--- config.mk ---
export PLATFORM = asap7
export DESIGN_NAME = axi_reg_arbiter
export DESIGN_NICKNAME = d
export VERILOG_FILES = /design/src/rtl/axi_reg_arbiter.sv
export SDC_FILE = /design/constraint.sdc
export NUM_CORES = 1
export LEC_CHECK = 0
export BUFFER_PORTS_ARGS = -buffer_cell BUFx4_ASAP7_75t_R
export CORE_ASPECT_RATIO = 0.8
export CORE_MARGIN = 2.5
export CORE_UTILIZATION = 50
export CORNER = TC
export DETAILED_ROUTE_END_ITERATION = 12
export PLACE_DENSITY_LB_ADDON = 0.08
export SYNTH_ARGS = -nofsm -noshare
export SYNTH_HDL_FRONTEND = slang
export SYNTH_SLANG_ARGS = --single-unit
--- constraint.sdc ---
# times in ps, capacitances in fF
create_clock -name clk -period 380 [get_ports clk]
set_clock_uncertainty 20 [all_clocks]
set_input_delay 38 -clock clk [delete_from_list [all_inputs] [get_ports clk]]
set_output_delay 38 -clock clk [all_outputs]
set_load 0.5 [all_outputs]
--- src/rtl/axi_reg_arbiter.sv ---
// Round-robin arbiter that serialises single-word read/write commands from two requesters onto an AXI register slave.
// Latency: accept T0, AW/W or AR at T1, B or R at T2, response pulse at T3 (minimum 4 cycles per transaction).
// Backpressure: one transaction in flight; commands wait in IDLE, AXI channels hold valid until the slave handshakes.
module axi_reg_arbiter #(
    parameter int ADDR_W = 32,
    parameter int DATA_W = 32,
    parameter int ID_W   = 4
) (
    input  logic                  clk,
    input  logic                  areset,
    input  logic [1:0]            req_valid_i,
    output logic [1:0]            req_ready_o,
    input  logic [1:0]            req_we_i,
    input  logic [2*ADDR_W-1:0]   req_addr_i,
    input  logic [2*DATA_W-1:0]   req_wdata_i,
    input  logic [2*DATA_W/8-1:0] req_wstrb_i,
    output logic [1:0]            rsp_valid_o,
    output logic [DATA_W-1:0]     rsp_rdata_o,
    output logic                  rsp_err_o,
    output logic                  busy_o,
    output logic [ID_W-1:0]       awid_o,
    output logic [ADDR_W-1:0]     awaddr_o,
    output logic                  awvalid_o,
    input  logic                  awready_i,
    output logic [DATA_W-1:0]     wdata_o,
    output logic [DATA_W/8-1:0]   wstrb_o,
    output logic                  wvalid_o,
    input  logic                  wready_i,
    input  logic [1:0]            bresp_i,
    input  logic                  bvalid_i,
    output logic                  bready_o,
    output logic [ID_W-1:0]       arid_o,
    output logic [ADDR_W-1:0]     araddr_o,
    output logic                  arvalid_o,
    input  logic                  arready_i,
    input  logic [DATA_W-1:0]     rdata_i,
    input  logic [1:0]            rresp_i,
    input  logic                  rvalid_i,
    output logic                  rready_o
);

    localparam int STRB_W = DATA_W / 8;

    typedef enum logic [2:0] {IDLE, WR, WRESP, RD, RDATA, RESP} state_t;

    state_t              state_q;
    logic                last_q;
    logic                gnt_q;
    logic [ID_W-1:0]     awid_q, arid_q;
    logic [ADDR_W-1:0]   awaddr_q, araddr_q;
    logic [DATA_W-1:0]   wdata_q, rdata_q;
    logic [STRB_W-1:0]   wstrb_q;
    logic                awvalid_q, wvalid_q, bready_q, arvalid_q, rready_q;
    logic [1:0]          rsp_valid_q;
    logic                err_q;

    logic                gnt_d;
    logic                accept;
    logic                sel_we;
    logic [ADDR_W-1:0]   sel_addr;
    logic [DATA_W-1:0]   sel_wdata;
    logic [STRB_W-1:0]   sel_wstrb;
    logic                aw_left, w_left;

    // Grant choice and request-slice selection; ready is a same-cycle pulse while idle and out of reset
    always_comb begin
        gnt_d       = (req_valid_i == 2'b11) ? ~last_q : req_valid_i[1];
        accept      = areset && (state_q == IDLE) && (req_valid_i != 2'b00);
        req_ready_o = accept ? (gnt_d ? 2'b10 : 2'b01) : 2'b00;
        sel_we      = gnt_d ? req_we_i[1] : req_we_i[0];
        sel_addr    = gnt_d ? req_addr_i[2*ADDR_W-1:ADDR_W] : req_addr_i[ADDR_W-1:0];
        sel_wdata   = gnt_d ? req_wdata_i[2*DATA_W-1:DATA_W] : req_wdata_i[DATA_W-1:0];
        sel_wstrb   = gnt_d ? req_wstrb_i[2*STRB_W-1:STRB_W] : req_wstrb_i[STRB_W-1:0];
        // A channel still owes a handshake if its valid is up and the slave is not taking it this cycle
        aw_left     = awvalid_q && !awready_i;
        w_left      = wvalid_q && !wready_i;
    end

    // Sequencer: accepts one command, walks the AXI handshakes, then pulses the response
    always_ff @(posedge clk) begin
        if (!areset) begin
            state_q     <= IDLE;
            last_q      <= 1'b1;
            gnt_q       <= 1'b0;
            awid_q      <= '0;
            arid_q      <= '0;
            awaddr_q    <= '0;
            araddr_q    <= '0;
            wdata_q     <= '0;
            wstrb_q     <= '0;
            rdata_q     <= '0;
            awvalid_q   <= 1'b0;
            wvalid_q    <= 1'b0;
            bready_q    <= 1'b0;
            arvalid_q   <= 1'b0;
            rready_q    <= 1'b0;
            rsp_valid_q <= 2'b00;
            err_q       <= 1'b0;
        end else begin
            case (state_q)
                IDLE: begin
                    if (accept) begin
                        gnt_q  <= gnt_d;
                        last_q <= gnt_d;
                        if (sel_we) begin
                            awid_q    <= ID_W'(gnt_d);
                            awaddr_q  <= sel_addr;
                            wdata_q   <= sel_wdata;
                            wstrb_q   <= sel_wstrb;
                            awvalid_q <= 1'b1;
                            wvalid_q  <= 1'b1;
                            state_q   <= WR;
                        end else begin
                            arid_q    <= ID_W'(gnt_d);
                            araddr_q  <= sel_addr;
                            arvalid_q <= 1'b1;
                            state_q   <= RD;
                        end
                    end
                end
                WR: begin
                    // AW and W retire independently; move on once neither is pending
                    awvalid_q <= aw_left;
                    wvalid_q  <= w_left;
                    if (!aw_left && !w_left) begin
                        bready_q <= 1'b1;
                        state_q  <= WRESP;
                    end
                end
                WRESP: begin
                    if (bvalid_i) begin
                        err_q       <= (bresp_i != 2'b00);
                        bready_q    <= 1'b0;
                        rsp_valid_q <= gnt_q ? 2'b10 : 2'b01;
                        state_q     <= RESP;
                    end
                end
                RD: begin
                    if (arready_i) begin
                        arvalid_q <= 1'b0;
                        rready_q  <= 1'b1;
                        state_q   <= RDATA;
                    end
                end
                RDATA: begin
                    if (rvalid_i) begin
                        rdata_q     <= rdata_i;
                        err_q       <= (rresp_i != 2'b00);
                        rready_q    <= 1'b0;
                        rsp_valid_q <= gnt_q ? 2'b10 : 2'b01;
                        state_q     <= RESP;
                    end
                end
                RESP: begin
                    rsp_valid_q <= 2'b00;
                    err_q       <= 1'b0;
                    state_q     <= IDLE;
                end
                default: state_q <= IDLE;
            endcase
        end
    end

    assign busy_o      = (state_q != IDLE);
    assign rsp_valid_o = rsp_valid_q;
    assign rsp_rdata_o = rdata_q;
    assign rsp_err_o   = err_q;
    assign awid_o      = awid_q;
    assign awaddr_o    = awaddr_q;
    assign awvalid_o   = awvalid_q;
    assign wdata_o     = wdata_q;
    assign wstrb_o     = wstrb_q;
    assign wvalid_o    = wvalid_q;
    assign bready_o    = bready_q;
    assign arid_o      = arid_q;
    assign araddr_o    = araddr_q;
    assign arvalid_o   = arvalid_q;
    assign rready_o    = rready_q;

endmodule

# Word-level counts from Yosys, hierarchy flattened
# Cells that the tools add are included.
# word_totals
inputBits,183
reg_bits,147
# op_classes
n_eq_ne,13
n_reduce_logical,29
n_mux,35
bitwise,2
# op_table
op,n
$mux W32,2
$reduce_and A3 Y1,6
$mux W3,5
$pmux W3 S5,1
$ne A2 B2 Y1 const B,7
$reduce_bool A2 Y1,7
$mux W1,13
$mux W2,6
$pmux W1 S2,5
$eq A3 B2 Y1 const B,2
$eq A3 B3 Y1 const B,2
$pmux W2 S3,1
$reduce_bool A3 Y1,2
$logic_and A1 B1 Y1,5
$reduce_and A5 Y1,1
$logic_not A1 Y1,4
$mux W4,1
$reduce_and A2 Y1,2
$reduce_and A4 Y1,1
$eq A3 B1 Y1 const B,1
$logic_not A3 Y1,1
$pmux W1 S3,1
$eq A2 B2 Y1 const B,1
$not A1 Y1,2

# Depth between registers and ports, before layout
# Gate-level depths: netlist of the first run.
# logic_depth
word_depth,6
depth_mapped,8

# Worst setup path after synthesis of the first run
# Ideal clock, no wire load.
# synth_path
kind,reg2reg
from,reg state_q[1]
to,reg rdata_q[10] (netlist: rsp_rdata_o[10])
arrival_ps,245.8
required_time_ps,339.9
slack_ps,94.1
path_stages_with_launch,8
cell_sequence,DFFHQNx1 BUFx2 NAND2x1 OR3x1 BUFx3 BUFx3 NAND2x1 OA211x2
# synth_via
elab_chain_cells,2
# synth_rtl
item,line,text
start: declaration,46,state_t state_q;
start signal: assignment,82,state_q <= IDLE;
start signal: assignment,112,state_q <= WR;
start signal: assignment,117,state_q <= RD;
$eq A3 B3 Y1,100,case (state_q)
$reduce_and A2 Y1 (no line),-,
end signal: assignment,147,rdata_q <= rdata_i;
end: declaration,51,"logic [DATA_W-1:0] wdata_q, rdata_q;"
# Every way passes these cells.
# A chain may end at the register's enable or synchronous reset.

# Final worst setup path of the first run
# layout_path
from,reg state_q[1]
to,out req_ready_o[0]
# layout_via
elab_chain_cells,4
# layout_rtl
item,line,text
$logic_not A3 Y1,68,accept = areset && (state_q == IDLE) && (req_valid_i != 2'b00);
$logic_and A1 B1 Y1 (2 in a row),68,
$mux W2,69,req_ready_o = accept ? (gnt_d ? 2'b10 : 2'b01) : 2'b00;
end: declaration,12,"output logic [1:0] req_ready_o,"
# Every way passes these cells.

==> impl_summary.txt, run 1 <==
----------------------------------------------------
[Pwr]
  Leak Pwr ... 0.1612 uW
  Pwr/cell area ... 12280 mW/mm^2
  Worst supply voltage drop on vdd ... 5332 uV
  Power Total ... 1866 uW

[Logic synthesis]
  Avg Cell Area, Syn ... 0.1202 um^2
  Area fraction of the dominant cell type after synthesis ... 41.90%
  Synthesized-area fraction occupied by ao, oa, aoi and oai cells ... 30.92%
  Cells after Synth ... 851
  Count of cell types in the netlist ... 27
  Number of register bits inferred by synthesis ... 147
  Top cells by area in the synthesized netlist ... DFFHQNx1_ASAP7_75t_R (42%), OA211x2_ASAP7_75t_R (16%), AO21x1_ASAP7_75t_R (12%)
  Share of synthesized cell area in full adder, half adder and majority cells ... 0%
  Dominant synthesized flop cell ... DFFHQNx1_ASAP7_75t_R
  Sequential cell area fraction in the yosys report ... 41.90%
  Simple-gate share of the synthesized area ... 14.69%
  Share of synthesized flip-flops with an asynchronous set or reset ... 0%
  Post-Syn Area ... 102.3 um^2
  Cell type contributing the most total cell area after synthesis ... DFFHQNx1_ASAP7_75t_R
  Synthesis Warnings ... 1
  Xor/xnor cell area share of the yosys netlist ... 0%
  Combinational family with the most area after synthesis ... compound AO/OA/AOI/OAI gates

[STA]
  Final critical delay including setup and external delays ... 356.9 ps
  Final hold viol count ... 0
  Final count of negative-setup-slack endpoints ... 0
  Final worst-path cycle share ... 93.93%
  Fmax ... 2802 MHz
  Worst-margin pin slew ... 293.6 ps
  Final max-slew violation count ... 0
  Fin Setup TNS ... 0 ps
  Unrepaired setup endpoints after global routing ... no
  Final WS setup ... 23.07 ps
  Worst max-slew margin expressed relative to the limit ... 8.241%

[Clock network]
  Max clock buf depth ... 2
  Clock latency at the later pin of the worst-skew pair ... 84 ps
  Number of H-tree levels ... 4
  Number of clock sinks ... 147
  Clock-pin transition on the worst setup and hold timing paths ... 18 ps
  Clock buffers created by TritonCTS ... 17
  Clock root cell ... BUFx4_ASAP7_75t_R
  Clock tree from TritonCTS ... built

[Global route]
  Wire length of the first global-routing pass ... 4894 um
  Number of global-route vias before repair ... 8723
  Pin count of the biggest net entering global routing ... 146
  Total Routing Usage GR ... 10.39%
  Total congestion overflow ... 0

[Detailed routing]
  Routed via count ... 9187
  Post-route antenna net violation count ... 0
  Length of the first detailed-routing pass in iterations ... 4
  Wire length per cell ... 2.383 um
  Post-DR vias/cell ... 6.633
  Initial drt markers ... 318
  Final routed DRC violation total ... 0
  Final routed wirelength across all metal layers ... 3300 um

[Cells and area]
  Layout net count ... 1463
  Ant. Diodes ... 0
  Growth of design area from synthesis to finish ... 48.52%
  Share of final-layout standard cells stronger than drive strength 1 ... 57.85%
  Commonest cells after routing, fill and taps aside ... BUFx4_ASAP7_75t_R (328), INVx1_ASAP7_75t_R (151), DFFHQNx1_ASAP7_75t_R (147)
  Fillcell total ... 978
  Most common library cell in the layout ignoring fill and taps ... BUFx4_ASAP7_75t_R

[Setup path]
  WS Path Type ... reg2out
  Category of the worst setup path launch point ... flop
  Required time worst endpoint ... 322 ps
  Crit path capture type ... primary output
  Largest fanout on the critical path ... 21
  Arrival time at the worst endpoint ... 299 ps

[Floorplan]
  Top-level I/O count ... 334
  Initial Util ... 51.70%
  Die H ... 17.79 um
  Horizontal die dimension ... 20.99 um
  Full die area ... 373.5 um^2
  Row count ... 46
  Core area ... 197.9 um^2

[Placed design]
  Port-buffer cells ... 327
  Place WS ... 60.22 ps
  Final HPWL DP ... 2441 um
  RePlAce Congestion ... 0.5357

[Status]
  Result of the run ... finished clean

[Min path]
  Hold Path Class ... in2reg

[Run]
  # Max-Cap Violations ... 0

----------------------------------------------------
## state kept, by name (all words and copies together), names as in the netlist
name,count
araddr_o,32
arid_o,1
arvalid_o,1
awaddr_o,32
awid_o,1
awvalid_o,1
bready_o,1
gnt_q,1
last_q,1
rready_o,1
rsp_err_o,1
rsp_rdata_o,32
rsp_valid_o,2
state_q,3
wdata_o,32
wstrb_o,4
wvalid_o,1
## critical path, stage by stage (launching register included)
cell and delay [ps]:
DFFHQNx1_ASAP7_75t_R 75, AND3x2_ASAP7_75t_R 45, AND2x4_ASAP7_75t_R 38, AND2x2_ASAP7_75t_R 28, BUFx4_ASAP7_75t_R 25
## logic make-up after synthesis
kind of cell    count (synthesis)
buf+inv                       229
simple gates                  170
flops                         147
compound gates                304
other cells                     1
## synthesized netlist by cell type, drive strengths merged, types with 2 or more instances
| cell type | n |
|---|---|
| AND3 | 8 |
| OR2 | 3 |
| AO32 | 4 |
| OA211 | 137 |
| NOR2 | 3 |
| AO21 | 140 |
| OR3 | 2 |
| OAI21 | 6 |
| OR4 | 3 |
| INV | 152 |
| NAND2 | 71 |
| AND4 | 3 |
| AND2 | 77 |
| DFFHQN | 147 |
| OA21 | 11 |
| BUF | 77 |
| AOI211 | 3 |
## cell type report
type	instances	area, um^2	area share, %
clock buffers	23	5.395	3.551
inverters	152	6.692	4.405
multi-input cells	474	46.73	30.76
flip-flops and latches	147	42.87	28.21
tie cells	6	0.2624	0.1727
well taps	92	2.683	1.766
clock inverters	9	2.114	1.392
repair buffers	482	45.18	29.74
## repair_timing
action / in CTS / in global routing
setup buffers: 0 / 0
resized for setup: 0 / 1
hold endpoints to repair: 138 / 1
endpoints found under the setup margin: 0 / 2
hold buffers: 139 / 1
## power breakdown
part / leakage [uW] / internal [uW] / switching [uW]
clock: 0.00964 / 320 / 211
combinational: 0.119 / 401 / 284
sequential: 0.0326 / 607 / 42.8
## per-stage QoR
step	hold WS, ps	cells	utilization (%)	area (um^2)
final	4.594	1385	76.79	151.9
after global routing	0.2420	1385	76.79	151.9
after CTS	0.7234	1384	76.72	151.8
after detailed placement	38.33	1213	67.80	134.2
after global placement	39.19	1213	67.80	134.2
after floorplan	21.53	856	-	102.5
## path summary, 6_finish.rpt
| path | from | end | slack [ps] | cells past startpoint |
|---|---|---|---|---|
| setup reg to reg | last_q | wdata_o[20] | 48 | 5 |
| hold / removal | wready_i | bready_o | 5 | 4 |
| setup / recovery | state_q[1] | req_ready_o[0] | 23 | 4 |
| hold reg to reg | arvalid_o | arvalid_o | 40 | 1 |
## layer usage
layer	wire length [um]	share of wire (%)	vias up	track usage, %
M1	-	-	3664	-
M2	1066	32	4627	19.84
M3	1406	43	664	18.73
M4	531	16	230	7.517
M5	296	9.0	2	5.381
M6	0	0	0	0
M7	0	0	-	0
(Power assumes the default switching activity.)
==> inputs of run 2 (changes only) <==
- BUFFER_PORTS_ARGS: -buffer_cell BUFx4_ASAP7_75t_R -> not set
- CORE_MARGIN: 2.5 -> 1
- CORE_UTILIZATION: 50 -> 63
- DONT_BUFFER_PORTS: not set -> 1
==> run 2 against run 1 <==
The flow now finishes with violations (hold timing). Final cell count fell by 7.5%. Critical path depth unchanged. Utilization is 9.0 points higher. Clock power is essentially flat. Sequential power hardly changed.
==> impl_summary.txt, run 2 (synthesis results as in run 1) <==
----------------------------------------------------
[STA]
  Final critical delay including setup and external delays ... 379.0 ps (+22.08 ps)
  Fmax ... 2639 MHz (-5.8%)
  Final hold viol count ... 5 (+5)
  Worst hold slack across all endpoints ... -8.634 ps (-13.23 ps)
  Final count of negative-setup-slack endpoints ... 0 (unchanged)
  Worst-margin pin slew ... 281.8 ps (-11.87 ps)
  Final max-slew violation count ... 0 (unchanged)
  Worst max-slew margin expressed relative to the limit ... 11.95% (+3.7 points)
  Final worst-path cycle share ... 99.74% (+5.8 points)

[Clock network]
  Clock-pin transition on the worst setup and hold timing paths ... 17 ps (about the same)
  Number of H-tree levels ... 4 (unchanged)
  Clock tree from TritonCTS ... built
  Number of clock sinks ... 147 (unchanged)
  Max clock buf depth ... 2 (unchanged)
  Post-CTS setup repair buffer count ... 0 (unchanged)
  Clock buffers created by TritonCTS ... 17 (unchanged)
  Clock root cell ... BUFx4_ASAP7_75t_R
  Clock latency at the later pin of the worst-skew pair ... 85 ps (+2 ps)

[Placed design]
  Final HPWL DP ... 1688 um (-31%)
  RePlAce Congestion ... 0.5799 (+8.3%)
  Placed inst area ... 100.7 um^2 (-25%)
  Port-buffer cells ... 0 (-100%)

[Cells and area]
  Footprint of the multi-input gates ... 46.67 um^2 (-0.12%)
  Commonest cells after routing, fill and taps aside ... BUFx2_ASAP7_75t_R (372), INVx1_ASAP7_75t_R (151), DFFHQNx1_ASAP7_75t_R (147)
  Post-layout utilization of the core ... 85.75% (+9.0 points)
  Share of final-layout standard cells stronger than drive strength 1 ... 54.55% (-3.3 points)
  Growth of design area from synthesis to finish ... 31.79%
  Fillcell total ... 517 (-47%)
  Layout net count ... 1369 (-6.4%)
  Area of all sequential standard cells ... 42.87 um^2 (unchanged)
  Final std cell area, no fill ... 134.8 um^2 (-11%)
  Most common library cell in the layout ignoring fill and taps ... BUFx2_ASAP7_75t_R
  Ant. Diodes ... 0 (unchanged)

[Setup path]
  Crit path capture type ... primary output
  WS Path Type ... reg2out
  Most used cell, CP ... AND2x2_ASAP7_75t_R
  Largest fanout on the critical path ... 46 (+120%)
  Category of the worst setup path launch point ... flop
  Arrival time at the worst endpoint ... 321 ps (+22 ps)
  Worst path cell trace ... AND3x2 -> AND2x2 -> BUFx4 -> AND2x2
  Crit path max-delay cell type ... DFFHQNx1_ASAP7_75t_R
  Required time worst endpoint ... 322 ps (about the same)
  Crit path largest cell delay ... 56 ps (-19 ps)

[Floorplan]
  Row count ... 41 (-11%)
  Core area ... 157.2 um^2 (-21%)
  Die H ... 13.40 um (-25%)
  Top-level I/O count ... 334 (unchanged)
  Full die area ... 217.6 um^2 (-42%)
  Initial Util ... 65.07% (+13 points)
  Horizontal die dimension ... 16.25 um (-23%)

[Run]
  # Max-Cap Violations ... 0 (unchanged)

[Global route]
  Pin count of the biggest net entering global routing ... 148 (+1.4%)
  Wire length of the first global-routing pass ... 3908 um (-20%)
  Number of global-route vias before repair ... 7896 (-9.5%)
  Total Routing Usage GR ... 13.98% (+3.6 points)
  Total congestion overflow ... 0 (unchanged)

[Pwr]
  Worst supply voltage drop on vdd ... 5707 uV (+7.0%)
  Leak Pwr ... 0.1314 uW (-18%)
  Pwr/cell area ... 13380 mW/mm^2 (+9.0%)

[Detailed routing]
  Final routed DRC violation total ... 0 (unchanged)
  Length of the first detailed-routing pass in iterations ... 4 (unchanged)
  Final routed wirelength across all metal layers ... 3194 um (-3.2%)
  Initial drt markers ... 237 (-25%)
  Post-route antenna net violation count ... 0 (unchanged)
  Wire length per cell ... 2.493 um (+4.6%)
  Post-DR vias/cell ... 7.507 (+13%)
  Routed via count ... 9616 (+4.7%)

[Min path]
  Hold Path Class ... in2reg

[Status]
  Result of the run ... finished, violations left
  Violations in the final reports ... hold timing

----------------------------------------------------
[run 2: cell count changes in the layout (fill, tap and decap cells not counted), sizes merged]
cell | before | now
BUF | 505 | 412
INV | 156 | 158
CKINVDC | 5 | 2
[run 2: timing repair]
item / 4_1_cts / 5_1_grt
hold buffers: 185 / 187
endpoints found under the setup margin: 0 / 1
hold endpoints to repair: 147 / 96
[run 2: cell type report]
class,count,area share [%]
inverter,152,4.964
sequential,147,31.80
tap,82,1.774
clock inverter,8,0.9085
multi-input combinational,474,34.62
clock buffer,24,4.153
tie,6,0.1947
timing repair buffer,388,21.59
[run 2: worst paths after layout]
kind / from / end / slack [ps] / depth (start not counted)
worst min-delay path: areset / rsp_valid_o[1] / -9 / 2
worst max register to register: state_q[2] / rsp_rdata_o[29] / 10 / 8
worst min register to register: arvalid_o / arvalid_o / 43 / 1
worst max-delay path: state_q[2] / req_ready_o[0] / 1 / 4
[run 2: power by group]
| part | total (uW) | switching [uW] | internal, uW |
|---|---|---|---|
| Combinational | 623 | 297 | 326 |
| Clock | 528 | 202 | 326 |
| Sequential | 653 | 44.7 | 608 |
[run 2: per-layer routing]
metal	track usage, %	vias up	wire, um
M7	0	-	0
M6	0	0	0
M5	6.100	2	234
M4	7.655	238	532
M3	26.97	1102	1543
M2	28.23	4798	884
M1	-	3476	-
[run 2: through the flow]
stage               TNS (ps)  total power [uW]  std cells  setup slack, ps
floorplan                  0              1102        856            94.08
global placement           0              1127        877            81.32
detailed placement         0              1134        877            76.00
CTS                        0              1720       1094            5.487
global route          -6.985              1842       1281           -6.985
finish                     0              1804       1281           0.9985
[run 2: worst max-delay path: cells and delay by family (launching register included)]
family,cells,cell delay (ps)
buffers and inverters,1,54
DFF,1,56
and+or+nand+nor,3,107
==> inputs of run 3 (changes only) <==
==> constraint.sdc (replaced) <==
# times in ps, capacitances in fF
create_clock -name clk -period 380 [get_ports clk]
set_clock_uncertainty 20 [all_clocks]
set_input_delay 57 -clock clk [delete_from_list [all_inputs] [get_ports clk]]
set_output_delay 57 -clock clk [all_outputs]
set_load 0.5 [all_outputs]
==> run 3 against run 2 <==
Setup slack better by 8.3 ps. Largest power group unchanged. The flow now finishes without violations. Flip-flop and latch count did not move. Combinational power decreased by 14%. Non-clock buffer count fell by 169. Clock-buffer cell count increased by 3. Utilization shrank 8.6 points. Via count fell by 12%. Critical path depth unchanged. First-iteration DRC count grew 23%. Sequential power about the same. Global-route usage shrank 0.57 points. Clock power down 12%.
==> impl_summary.txt, run 3 (synthesis results as in run 1) <==
----------------------------------------------------
[Global route]
  Total Routing Usage GR ... 13.41% (-0.57 points)
  Number of global-route vias before repair ... 7658 (-3.0%)
  Total congestion overflow ... 0 (unchanged)
  Pin count of the biggest net entering global routing ... 146 (-1.4%)
  Wire length of the first global-routing pass ... 3746 um (-4.1%)

[Placed design]
  RePlAce Congestion ... 0.5866 (+1.2%)
  Place WS ... 68.88 ps (-7.124 ps)
  Final HPWL DP ... 1677 um (-0.70%)
  Port-buffer cells ... 0 (unchanged)
  Total instance count after detailed placement ... 879 (+0.23%)

[Pwr]
  Switching power summed over all nets ... 481.8 uW (-11%)
  Power Total ... 1650 uW (-8.5%)
  Gate power share ... 32.3% (-2.2 points)
  Leak Pwr ... 0.1161 uW (-12%)
  Pwr/cell area ... 13600 mW/mm^2 (+1.6%)
  Clock Power Share ... 28.2% (-1.1 points)
  Internal Power ... 1168 uW (-7.3%)
  Worst supply voltage drop on vdd ... 5897 uV (+3.3%)
  Sequential power share ... 39.5% (+3.3 points)
  Switching share of power ... 29.21% (-0.97 points)

[Setup path]
  Crit path max-delay cell type ... DFFHQNx1_ASAP7_75t_R
  WS Path Type ... reg2out
  Most used cell, CP ... AND2x2_ASAP7_75t_R
  Largest fanout on the critical path ... 74 (+61%)
  Worst Reg2Reg Path Length in Cells ... 8 (unchanged)
  Category of the worst setup path launch point ... flop
  CP Buf/Inv Count ... 1 (unchanged)
  Worst path cell trace ... AND3x2 -> AND2x2 -> BUFx10 -> AND2x2
  Gate family responsible for the most delay along the worst path ... simple AND/OR/NAND/NOR gates
  Crit Reg-Reg Endpoint ... rsp_rdata_o[7]
  Required time worst endpoint ... 303 ps (-19 ps)
  Crit path largest cell delay ... 55 ps (about the same)
  Arrival time at the worst endpoint ... 294 ps (-27 ps)
  Number of cells on the critical path ... 4 (unchanged)
  Crit path capture type ... primary output
  Minimum setup slack among reg-to-reg paths ... 44 ps (+34 ps)
  Source of the worst register-to-register timing path ... state_q[2]

[Clock network]
  Clock buffers created by TritonCTS ... 17 (unchanged)
  Max clock buf depth ... 2 (unchanged)
  Number of clock sinks ... 147 (unchanged)
  Clock latency at the later pin of the worst-skew pair ... 83 ps (-2 ps)
  Clock root cell ... BUFx4_ASAP7_75t_R
  Clock tree from TritonCTS ... built
  Post-CTS setup repair buffer count ... 0 (unchanged)
  Clock-pin transition on the worst setup and hold timing paths ... 15 ps (-2 ps)
  Number of H-tree levels ... 4 (unchanged)

[Detailed routing]
  Initial drt markers ... 292 (+23%)
  Final routed DRC violation total ... 0 (unchanged)
  Routed via count ... 8422 (-12%)
  Post-route antenna net violation count ... 0 (unchanged)
  Final routed wirelength across all metal layers ... 2644 um (-17%)
  Post-DR vias/cell ... 7.581 (+0.98%)
  Wire length per cell ... 2.380 um (-4.6%)
  Length of the first detailed-routing pass in iterations ... 4 (unchanged)

[Floorplan]
  Horizontal die dimension ... 16.25 um (unchanged)
  Full die area ... 217.6 um^2 (unchanged)
  Core area ... 157.2 um^2 (unchanged)
  Die H ... 13.40 um (unchanged)
  Top-level I/O count ... 334 (unchanged)
  Row count ... 41 (unchanged)
  Initial Util ... 65.07% (unchanged)

[STA]
  Final hold viol count ... 0 (-5)
  Fmax ... 2698 MHz (+2.2%)
  Final count of negative-setup-slack endpoints ... 0 (unchanged)
  Final critical delay including setup and external delays ... 370.7 ps (-8.304 ps)
  Final WS setup ... 9.302 ps (+8.304 ps)
  Final max-slew violation count ... 0 (unchanged)
  Unrepaired setup endpoints after global routing ... no
  Fin Setup TNS ... 0 ps (unchanged)
  Worst-margin pin slew ... 273.3 ps (-8.412 ps)
  Final worst-path cycle share ... 97.55% (-2.2 points)
  Worst max-slew margin expressed relative to the limit ... 14.58% (+2.6 points)

[Status]
  Result of the run ... finished clean

[Min path]
  Hold Path Class ... in2reg
  Hold Path Depth ... 3 (+1)
  Hold path endpoint ... wdata_o[26]
  Startpoint of the worst hold path ... req_wdata_i[58]

[Cells and area]
  Share of final-layout standard cells stronger than drive strength 1 ... 47.04% (-7.5 points)
  Growth of design area from synthesis to finish ... 18.59%
  Most common library cell in the layout ignoring fill and taps ... BUFx2_ASAP7_75t_R
  Commonest cells after routing, fill and taps aside ... BUFx2_ASAP7_75t_R (201), INVx1_ASAP7_75t_R (151), DFFHQNx1_ASAP7_75t_R (147)
  Final non-filler cell total ... 1111 (-13%)
  Layout net count ... 1200 (-12%)
  Ant. Diodes ... 0 (unchanged)

[Run]
  # Max-Cap Violations ... 0 (unchanged)

----------------------------------------------------
run 3: changes by cell type in the layout (fill, tap and decap cells not counted), moves of 2 or more:
cell / change
CKINVDCx5p33_ASAP7_75t_R: -2
BUFx6f_ASAP7_75t_R: -2
BUFx3_ASAP7_75t_R: +4
BUFx4f_ASAP7_75t_R: +5
BUFx2_ASAP7_75t_R: -171
BUFx24_ASAP7_75t_R: -2
INVx6_ASAP7_75t_R: -2
run 3: power by group through the flow:
stage,sequential [uW],combinational (uW),clock [uW]
finish,651,533,466
global route,654,557,481
CTS,651,513,467
detailed placement,665,469,0
global placement,665,463,0
floorplan,661,441,0
run 3: repair_timing:
action	in CTS	in global routing
hold buffers	145	56
endpoints found under the hold margin	147	46
endpoints found under the setup margin	0	2
run 3: area by class of cell:
| cell class | count | area [um^2] |
|---|---|---|
| inverter | 152 | 6.692 |
| clock inverter | 4 | 0.3208 |
| multi-input combinational | 474 | 46.67 |
| clock buffer | 27 | 5.307 |
| tie | 6 | 0.2624 |
| fill | 687 | 35.91 |
| sequential | 147 | 42.87 |
| tap | 82 | 2.391 |
| timing repair buffer | 219 | 16.80 |
run 3: worst max path at each step:
stage	start	to	slack (ps)
2_1_floorplan	state_q[1]	rsp_rdata_o[10]	94
3_3_place_gp	req_valid_i[0]	arid_o[0]	75
3_5_place_dp	req_valid_i[0]	arid_o[0]	69
4_1_cts	state_q[0]	req_ready_o[0]	3
5_1_grt	state_q[0]	req_ready_o[0]	0.6
6_report	state_q[0]	req_ready_o[0]	9
run 3: layer usage:
metal | track usage, % | part of all wire [%] | vias to the layer above | wire length [um]
M5 | 6.252 | 7.6 | 0 | 201
M6 | 0 | 0 | 0 | 0
M3 | 25.09 | 46 | 809 | 1208
M7 | 0 | 0 | - | 0
M2 | 27.44 | 30 | 4262 | 796
M4 | 7.564 | 17 | 214 | 437
M1 | - | - | 3137 | -
run 3: tightest hold or removal path, delay by kind of cell:
family          cells  cell delay, ps
compound gates      2              46
simple gates        1              17
run 3: per-stage QoR:
| stage | hold slack (ps) | area (um^2) | util, % |
|---|---|---|---|
| floorplan | 35.31 | 102.5 | - |
| global placement | 37.55 | 100.9 | 64.16 |
| detailed placement | 37.49 | 100.9 | 64.16 |
| CTS | 0.1152 | 117.2 | 74.52 |
| global route | -0.3733 | 121.3 | 77.16 |
| finish | 5.064 | 121.3 | 77.16 |
